File: config.mk
export PLATFORM = asap7
export DESIGN_NAME = return_addr_stack
export DESIGN_NICKNAME = d
export VERILOG_FILES = /design/src/rtl/cpu_pkg.sv /design/src/rtl/ras_storage.sv /design/src/rtl/return_addr_stack.sv
export SDC_FILE = /design/constraint.sdc
export NUM_CORES = 1
export LEC_CHECK = 0
export BUFFER_PORTS_ARGS = -buffer_cell BUFx2_ASAP7_75t_R
export CAP_MARGIN = 20
export CORE_AREA = 1.2 1.2 15.8 16
export CORNER = TC
export DETAILED_ROUTE_END_ITERATION = 7
export DIE_AREA = 0 0 17 17.2
export GPL_TIMING_DRIVEN = 0
export SYNTH_ARGS = -nofsm -noshare
export SYNTH_HDL_FRONTEND = slang
export SYNTH_SLANG_ARGS = --single-unit
File: constraint.sdc
# times in ps, capacitances in fF
create_clock -name clk -period 270 [get_ports clk]
set_input_delay 54 -clock clk [delete_from_list [all_inputs] [get_ports clk]]
set_output_delay 54 -clock clk [all_outputs]
set_load 5 [all_outputs]
File: src/rtl/cpu_pkg.sv
// rtl/cpu_pkg.sv - shared datapath types: PC width, PC type and RAS overflow policy
package cpu_pkg;

  localparam int ADDR_W = 12;

  typedef logic [ADDR_W-1:0] pc_t;

  typedef enum logic {
    OVF_WRAP   = 1'b0,
    OVF_REJECT = 1'b1
  } ovf_mode_e;

endpackage

File: src/rtl/ras_storage.sv
// rtl/ras_storage.sv - DEPTH x ADDR_W register file, one write port, one combinational read port
module ras_storage #(
  parameter int ADDR_W = 12,
  parameter int DEPTH  = 8
) (
  input  logic                     clk,
  input  logic                     wrEn,
  input  logic [$clog2(DEPTH)-1:0] wrAddr,
  input  logic [ADDR_W-1:0]        wrData,
  input  logic [$clog2(DEPTH)-1:0] rdAddr,
  output logic [ADDR_W-1:0]        rdData
);

  logic [ADDR_W-1:0] mem [DEPTH];

  always_ff @(posedge clk) begin
    if (wrEn) begin
      mem[wrAddr] <= wrData;
    end
  end

  assign rdData = mem[rdAddr];

endmodule

File: src/rtl/return_addr_stack.sv
// rtl/return_addr_stack.sv - return-address stack with wrap/reject overflow policy
// Optional flush checkpointing of {tos, count} when RAS_CHECKPOINT_EN is defined.
module return_addr_stack #(
  parameter int ADDR_W        = cpu_pkg::ADDR_W,
  parameter int DEPTH         = 8,
  parameter int OVERFLOW_MODE = 0
) (
  input  logic                       clk,
  input  logic                       rst,
  input  logic                       push,
  input  logic                       pop,
  input  logic [ADDR_W-1:0]          push_data,
`ifdef RAS_CHECKPOINT_EN
  input  logic                       ckpt_save,
  input  logic                       ckpt_restore,
`endif
  output logic [ADDR_W-1:0]          top_data,
  output logic                       top_valid,
  output logic                       empty,
  output logic                       full,
  output logic [$clog2(DEPTH+1)-1:0] count,
  output logic                       overflow,
  output logic                       underflow
);

  import cpu_pkg::*;

  localparam int PTR_W = $clog2(DEPTH);
  localparam int CNT_W = $clog2(DEPTH + 1);
  localparam logic [CNT_W-1:0] CNT_FULL  = CNT_W'(DEPTH);
  localparam logic [PTR_W-1:0] TOS_RESET = PTR_W'(DEPTH - 1);
  localparam bit REJECT = (OVERFLOW_MODE == int'(OVF_REJECT));

  logic [PTR_W-1:0]  tos, nextTos, wrAddr;
  logic [CNT_W-1:0]  cnt, nextCnt;
  logic              ovfQ, unfQ, ovfNext, unfNext;
  logic              wrEn, isEmpty, isFull;
  logic [ADDR_W-1:0] rdData;

`ifdef RAS_CHECKPOINT_EN
  logic [PTR_W-1:0] shadowTos;
  logic [CNT_W-1:0] shadowCnt;

  always_ff @(posedge clk) begin
    if (rst) begin
      shadowTos <= TOS_RESET;
      shadowCnt <= '0;
    end else if (ckpt_save && !ckpt_restore) begin
      shadowTos <= tos;
      shadowCnt <= cnt;
    end
  end
`endif

  assign isEmpty = (cnt == '0);
  assign isFull  = (cnt == CNT_FULL);

  always_comb begin
    nextTos = tos;
    nextCnt = cnt;
    wrEn    = 1'b0;
    wrAddr  = tos + 1'b1;
    ovfNext = 1'b0;
    unfNext = 1'b0;
`ifdef RAS_CHECKPOINT_EN
    if (ckpt_restore) begin
      nextTos = shadowTos;
      nextCnt = shadowCnt;
    end else
`endif
    if (push && pop && !isEmpty) begin
      // CALL and RET in the same cycle: the new address replaces the top
      wrEn   = 1'b1;
      wrAddr = tos;
    end else if (push) begin
      unfNext = pop;
      if (isFull) begin
        ovfNext = 1'b1;
        if (!REJECT) begin
          wrEn    = 1'b1;
          nextTos = tos + 1'b1;
        end
      end else begin
        wrEn    = 1'b1;
        nextTos = tos + 1'b1;
        nextCnt = cnt + 1'b1;
      end
    end else if (pop) begin
      if (isEmpty) begin
        unfNext = 1'b1;
      end else begin
        nextTos = tos - 1'b1;
        nextCnt = cnt - 1'b1;
      end
    end
  end

  always_ff @(posedge clk) begin
    if (rst) begin
      tos  <= TOS_RESET;
      cnt  <= '0;
      ovfQ <= 1'b0;
      unfQ <= 1'b0;
    end else begin
      tos  <= nextTos;
      cnt  <= nextCnt;
      ovfQ <= ovfNext;
      unfQ <= unfNext;
    end
  end

  ras_storage #(
    .ADDR_W (ADDR_W),
    .DEPTH  (DEPTH)
  ) storage (
    .clk    (clk),
    .wrEn   (wrEn),
    .wrAddr (wrAddr),
    .wrData (push_data),
    .rdAddr (tos),
    .rdData (rdData)
  );

  assign top_data  = isEmpty ? '0 : rdData;
  assign top_valid = !isEmpty;
  assign empty     = isEmpty;
  assign full      = isFull;
  assign count     = cnt;
  assign overflow  = ovfQ;
  assign underflow = unfQ;

endmodule

# Yosys cells after proc, flatten, opt, wreduce, memory -nomap -nowiden
# Memory sizes are Yosys's and may differ from the RTL's. A register that Yosys moved wholly into a read port is not among the register bits.
# Index checks and enable logic that the tools add are counted.
# classes
mux,19
multipliers,0
eq_ne,3
bitwise_logic,2
shift,0
n_lt_le_gt_ge,0
reduce_logical,9
addsub,4
div,0
# ops
op,count
two-way mux 3 bit,6
two-way mux 4 bit,4
two-way mux 12 bit,1
two-way mux 1 bit,8
adder 4 x 1 -> 4 bit (second input constant),1
equality test 4 bit (second input constant),1
zero test 4 bit,1
inequality test 2 bit (second input constant),2
AND reduction 4 bit,1
subtractor 4 x 1 -> 4 bit (second input constant),1
adder 3 x 1 -> 3 bit (second input constant),1
AND reduction 3 bit,1
OR reduction 3 bit,1
subtractor 3 x 1 -> 3 bit (second input constant),1
logical AND 1 bit,2
NOT 1 bit,2
nonzero test 2 bit,1
OR reduction 2 bit,1
zero test 1 bit,1
# totals
n_memories,1
ram_bits,96
in_bits,16
latch_bits,0
romBits,0
register_bits,9
# mem_list
memory,depth,word_bits,read_ports,rd_ports_with_merged_regs,wr,line,text
storage.mem,8,12,1,1,1,ras_storage.sv:14,logic [ADDR_W-1:0] mem [DEPTH];

# Logic depth before layout (Yosys ltp)
# Gate-level depths: netlist (run 1).
# logic_depth
ltp_word,7
ltp_mapped,8
mapped_depth_nobuf,6

# By module
# A second synthesis (run 1) with hierarchy kept.
# hier_totals
cells_unflattened,596
hier_area_um2,75.116
# by_module_without_submodules
mod,cells_each,area_each_um2,n_inst,seq_area_each_um2
ras_storage,501,63.933,1,27.994
return_addr_stack,95,11.183,1,2.624

# Worst setup path before layout (run 1)
# No wires, ideal clock.
# synth_path
path_type,reg-to-output
start,register cnt[2] (netlist: count[2])
end,output top_data[10]
arrival_ps,248.5
path_buffers,3
slack_ps,-32.5
stages_incl_launch_ff,7
cell_sequence,DFFHQNx1 > AND4x2 > BUFx6f > BUFx12f > INVx1 > BUFx2 > AND3x1
# synth_between
elab_chain_len,2
# synth_rtl
item,line,text
start: declaration,return_addr_stack.sv:35,"logic [CNT_W-1:0] cnt, nextCnt;"
start signal: assignment,return_addr_stack.sv:106,cnt <= nextCnt;
zero test 4 bit,return_addr_stack.sv:55,assign isEmpty = (cnt == '0);
net empty,return_addr_stack.sv:19,"output logic empty,"
two-way mux 12 bit,return_addr_stack.sv:124,assign top_data = isEmpty ? '0 : rdData;
end: declaration,return_addr_stack.sv:17,"output logic [ADDR_W-1:0] top_data,"
# The timed path passes the listed nets, and every way through them passes these cells.

==> results of run 1 <==
-- placed cells by master, fill, tap and decap left out, drive strengths merged, types with 7 or more instances in the layout --
master  netlist  layout
AO21         98      98
NOR2          7       7
INV         109     111
AOI211       12      12
NAND2        54      54
OAI21        13      13
OA211       126     126
DFFHQN      108     108
AND3         29      29
BUF          63     143
OR3          31      31
-- per-layer routing --
layer / global-route usage [%] / vias to the layer above
M1: - / 2527
M2: 21.83 / 3715
M3: 18.34 / 421
M4: 1.856 / 39
M5: 1.687 / 0
M6: 0 / 0
M7: 0 / -
-- sequential cells by signal, summed over array words and instances (netlist names), named ones only --
name,cells
underflow,1
count,4
overflow,1
tos,3
storage.mem,96
-- logic make-up after synthesis --
logic type / Yosys count / share of synthesized area, %
adders and majority gates: 1 / 0.2442
buffers and inverters: 172 / 12.07
AOI/OAI and AO/OA: 258 / 34.05
DFF: 108 / 37.68
and+or+nand+nor: 144 / 15.95
-- critical path: stages (launching register included) --
cell and delay, ps:
DFFHQNx1 59, BUFx6f 25, BUFx12f 23, BUFx12f 18, NAND2x1 7, OA211x2 36
OR3x1 32, AND3x2 22, BUFx6f 20
-- final cells by class --
type	instances	share of cell area [%]
buffer	62	7.635
clock inverter	2	0.1752
tap	108	3.153
timing repair buffer	67	8.263
sequential	108	31.53
inverter	109	4.920
clock buffer	14	1.591
multi-input combinational	403	42.73
-- final timing paths --
check	cells after the start	end
worst max-delay path	8	top_data[0]
worst max register to register	7	storage.mem[3][2]$_DFFE_PP_
worst min register to register	1	storage.mem[4][7]$_DFFE_PP_
worst min-delay path	2	underflow$_SDFF_PP0_
-- what timing repair did --
| action | CTS | global route |
|---|---|---|
| gates cloned | 8 | 1 |
| endpoints found under the setup margin | 103 | 123 |
| setup buffers | 22 | 6 |
| gates resized for setup | 144 | 25 |
| hold buffers | 0 | 0 |
| pin swaps | 36 | 30 |
-- power breakdown --
part | internal [mW] | switching (mW) | leakage (nW)
combinational | 0.747 | 0.586 | 71.5
sequential | 0.858 | 0.116 | 24.6
clock | 0.109 | 0.159 | 2.17
total | 1.71 | 0.861 | 98.3
==> flow_metrics.tcl, run 1 <==
set metrics [dict create \
    ioPinCount 37 \
    fill_cells 1085 \
    cts_tree "done" \
    fin_ws_ps -97.78 \
    violations "negative setup slack" \
    drive_gt1_share_pct 43.27 \
    root_buffer "BUFx4" \
    ys_types 30 \
    criticalPathCategory "flop to output pin" \
    setup_viol 91 \
    worstMarginPinSlew_ps 61.74 \
    holdCritStartpoint "pop" \
    drt_iter0_drc 174 \
    rows 54 \
    finalHoldViolCount 0 \
    synth_top_area_share_pct 37.68 \
    hold_class "input port to flop" \
    synth_top_area_cell "DFFHQNx1" \
    clkSinkCount 108 \
    crit_path_end_kind "output pin" \
    slew_viol_final 0 \
    dp_hpwl_mm 1.552 \
    layout.cells.non_filler 873 \
    path_max_fanout 6 \
    place_area_um2 89.89 \
    detail-route-antenna-nets 0 \
    die_h_um 17.20 \
    syn_area_um2 83.57 \
    grt_pass1_wl_mm 3.320 \
    die_area_um2 292.4 \
    grt_max_degree 17 \
    wl_per_cell_um 2.510 \
    outcome "complete, but fails checks" \
    tns_ps -2132 \
    via_per_inst 7.677 \
    place_congestion 0.5781 \
    core-area_um2 211.8 \
    multi_input_area_um2 42.68 \
    seqCellArea_um2 31.49 \
    synthFlopType "DFFHQNx1" \
    numCtsBuffers 9 \
    route.m4.wl_um 187 \
    syn_inst 683 \
    grt_overflow_total 0 \
    firstDrtPassIters 4 \
    clk_pin_slew_ps 32 \
    clock_latency_ps 68 \
    p_per_area_nw_per_um2 25780 \
    fin_skew_ps 6.226 \
    top_layer "M5" \
    slew_headroom_pct 80.71 \
    regToRegSetupSlack_ps -26 \
    synth_warnings 1 \
    cp.required_ps 216 \
    ys_top_cells_by_area "DFFHQNx1 38%, OA211x2 18%, AO21x1 7.3%" \
    hold_ws_ps 8.586 \
    yosysMostFrequentCell "OA211x2" \
    drcViolationCount 0 \
    fmax_ghz 2.719 \
    cp-start-kind "flop" \
    cts.path.max_buffers 2 \
    grt_usage_pct 9.026 \
    netlist_top_cells_count "126 x OA211x2, 109 x INVx1, 108 x DFFHQNx1, 70 x AO21x1, 54 x NAND2x1" \
    r2r-start "count[0]$_SDFFE_PP0P_" \
    num-nets-final 777 \
    h-tree-depth 3 \
    grt_setup_unrepaired "true" \
    ys_seq_area_share_pct 37.68 \
    drt_wl_total_mm 2.191 \
    syn_nets 700 \
    wl_m3_mm 1.089 \
    timing.final.crit_period_ps 367.8 \
    ir_worst_vdd_mv 5.869 \
    numPortBuffers 34 \
    dpl_worst_slack_ps -46.92 \
    post-route-period-util_pct 136.2 \
    drv_cap 0 \
    first_global_vias 6038 \
    start_util_pct 39.46 \
    p_leak_nw 98.26 \
    area_delta_synth_final_pct 19.50 \
    vias 6702 \
    dpl.cell_count 825 \
    avgSynthCellArea_um2 0.1224 \
    m2_length_um 879 \
    power_mw 2.575 \
    arrival_ps 314 \
    diodes 0 \
    synth_seq_cells 108 \
    die_width_um 17 \
    postLayoutCoreUtil_pct 47.16 \
    final_area_um2 99.87 \
    async_flop_share_pct 0 \
]
Power figures use the tool's default switching activity.
==> run 2: changes to the inputs <==
--- a/config.mk
+++ b/config.mk
@@ -6,12 +6,13 @@
 export NUM_CORES = 1
 export LEC_CHECK = 0
 export BUFFER_PORTS_ARGS = -buffer_cell BUFx2_ASAP7_75t_R
-export CAP_MARGIN = 20
-export CORE_AREA = 1.2 1.2 15.8 16
+export CORE_AREA = 1.2 1.2 15.1 15.3
 export CORNER = TC
 export DETAILED_ROUTE_END_ITERATION = 7
-export DIE_AREA = 0 0 17 17.2
+export DIE_AREA = 0 0 16.3 16.5
 export GPL_TIMING_DRIVEN = 0
 export SYNTH_ARGS = -nofsm -noshare
 export SYNTH_HDL_FRONTEND = slang
+export SYNTH_HIERARCHICAL = 1
+export SYNTH_MINIMUM_KEEP_SIZE = 0
 export SYNTH_SLANG_ARGS = --single-unit
==> flow_metrics.tcl, run 2 <==
set metrics [dict create \
    timing.final.crit_period_ps 394.6 \
    drv_cap 0 \
    netlist_top_cells_count "105 x DFFHQNx1, 78 x NAND2x1, 76 x NOR2x1, 75 x AO21x1, 63 x INVx1" \
    grt_usage_pct 8.222 \
    wl_per_cell_um 2.288 \
    synth_top_area_share_pct 40.76 \
    ys_types 30 \
    drcViolationCount 0 \
    synth_seq_cells 105 \
    avgSynthCellArea_um2 0.1260 \
    syn_inst 596 \
    ioPinCount 37 \
    cts_tree "done" \
    numPortBuffers 36 \
    synthFlopType "DFFHQNx1" \
    max_stage_delay_ps 63 \
    finalHoldViolCount 0 \
    drive_gt1_share_pct 48.07 \
    setup_viol 111 \
    fmax_ghz 2.534 \
    syn_area_um2 75.12 \
    detail-route-antenna-nets 0 \
    post-route-period-util_pct 146.2 \
    cp.required_ps 216 \
    holdBufCountCts 0 \
    crit_path_end_kind "output pin" \
    criticalPathCategory "flop to output pin" \
    via_per_inst 6.897 \
    place_congestion 0.5734 \
    firstDrtPassIters 4 \
    grt_pass1_wl_mm 2.730 \
    multi_input_area_um2 40.75 \
    synth_warnings 33 \
    m4_usage_pct 2.350 \
    area_delta_synth_final_pct 34.88 \
    fill_cells 929 \
    fin_skew_ps 5.167 \
    vias 5538 \
    cts.path.max_buffers 2 \
    hold_ws_ps 10.91 \
    rr_worst_depth 12 \
    arrival_ps 341 \
    grt_util_m2_pct 19.12 \
    p_per_area_nw_per_um2 35260 \
    layout.cells.non_filler 803 \
    worstMarginPinSlew_ps 64.81 \
    num-nets-final 713 \
    die_area_um2 269.0 \
    grt_busiest_layer "M2" \
    rows 51 \
    seqCellArea_um2 30.63 \
    synth_top_area_cell "DFFHQNx1" \
    final_cell_mix "104 x DFFHQNx1, 75 x AO21x1, 60 x NAND2x1" \
    h-tree-depth 3 \
    outcome "complete, but fails checks" \
    slew_headroom_pct 79.75 \
    power_mw 3.572 \
    drt_iter0_drc 148 \
    ir_worst_vdd_mv 8.602 \
    syn_nets 613 \
    fin_ws_ps -124.6 \
    grt_max_degree 18 \
    async_flop_share_pct 0 \
    p_leak_nw 109.0 \
    drt_wl_total_mm 1.837 \
    critPathSlowestCell "DFFHQNx1" \
    hold_class "input port to flop" \
    dp_hpwl_mm 1.179 \
    die_width_um 16.30 \
    slew_viol_final 0 \
    die_h_um 16.50 \
    cp-start-kind "flop" \
    first_global_vias 5209 \
    final_common_cell "DFFHQNx1" \
    core-area_um2 190.4 \
    path_cells "INVx2, BUFx12f, BUFx6f, BUFx12f, OA211x2, OR4x1, AND2x2, BUFx6f" \
    ys_top_cells_by_area "DFFHQNx1 41%, NAND2x1 9.1%, NOR2x1 8.9%" \
    clk_pin_slew_ps 32 \
    root_buffer "BUFx4" \
    diodes 0 \
    min_path_cells 2 \
    grtUsagem3_pct 16.81 \
    violations "negative setup slack" \
    ys_seq_area_share_pct 40.76 \
    numCtsBuffers 9 \
    grt_setup_unrepaired "true" \
    path_max_fanout 8 \
    clkSinkCount 105 \
    yosysMostFrequentCell "DFFHQNx1" \
    clock_latency_ps 68 \
    grt_overflow_total 0 \
    largest_register_ffs 96 \
    dpl.cell_count 734 \
    top_register "storage/mem" \
    start_util_pct 39.46 \
]
==> run 2: cell types whose count changed after synthesis, moves of 11 or more <==
cell,delta
INVx1,-46
AND3x1,-22
AND2x2,+12
NOR2x1,+69
OR3x1,-28
OA211x2,-76
AO21x2,-28
BUFx2,-39
NAND2x1,+24
OR4x1,+11
AOI211x1,-12
OA21x2,+25
==> run 2: critical path, delay by kind of cell (launching register included) <==
kind | cells | cell delay [ps]
buffers and inverters | 5 | 106
and+or+nand+nor | 2 | 64
DFF | 1 | 63
AOI/OAI and AO/OA | 1 | 33
==> run 2: timing repair <==
item	4_1_cts	5_1_grt
gates cloned	14	3
setup buffers	32	14
endpoints found under the setup margin	111	118
pin swaps	22	18
resized for setup	213	72
==> run 2: cell families after synthesis <==
logic type | after synthesis | share of synthesized area (%)
AOI/OAI and AO/OA | 159 | 21.25
xor gates and xnor gates | 8 | 1.766
DFF | 105 | 40.76
buffers and inverters | 113 | 10.73
adders and majority gates | 1 | 0.2717
and+or+nand+nor | 210 | 25.21
==> run 2: metrics by stage <==
step | cell area [um^2] | utilization [%] | TNS [ps] | worst slack (ps)
floorplan | 75.74 | - | -8221 | -99.10
global placement | 81.34 | 42.73 | -9874 | -116.7
detailed placement | 81.34 | 42.73 | -10294 | -122.3
CTS | 96.74 | 50.82 | -10112 | -117.4
global route | 101.3 | 53.22 | -9611 | -133.2
finish | 101.3 | 53.22 | -8733 | -124.6
==> run 2: where the power goes <==
| group | internal (mW) | total (mW) | switching, mW |
|---|---|---|---|
| Sequential | 0.894 | 1.13 | 0.234 |
| Combinational | 1.25 | 2.16 | 0.916 |
| Clock | 0.119 | 0.281 | 0.162 |
| Total | 2.26 | 3.57 | 1.31 |
==> run 2: path summary, 6_finish.rpt <==
check	from	endpoint	slack, ps
worst min register to register	storage/mem[4][11]$_DFFE_PP_	storage/mem[4][11]$_DFFE_PP_	66
worst max register to register	count[2]$_SDFFE_PP0P_	storage/mem[1][4]$_DFFE_PP_	-85
worst max-delay path	tos[1]$_SDFFE_PP1P_	top_data[1]	-125
worst min-delay path	pop	underflow$_SDFF_PP0_	11
==> run 2: layout make-up <==
type / count / area share [%]
multi-input cells: 378 / 40.22
clock inverters: 4 / 0.5612
plain buffers: 41 / 8.447
well taps: 102 / 2.936
clock buffers: 12 / 1.569
repair buffers: 94 / 12.87
flip-flops and latches: 105 / 30.23
inverters: 67 / 3.166
==> run 2: routing by layer <==
layer / wire [um] / part of all wire [%]
M3: 898 / 49
M5: 26 / 1.4
M6: 0 / 0
M7: 0 / 0
M2: 778 / 42
M4: 133 / 7.2
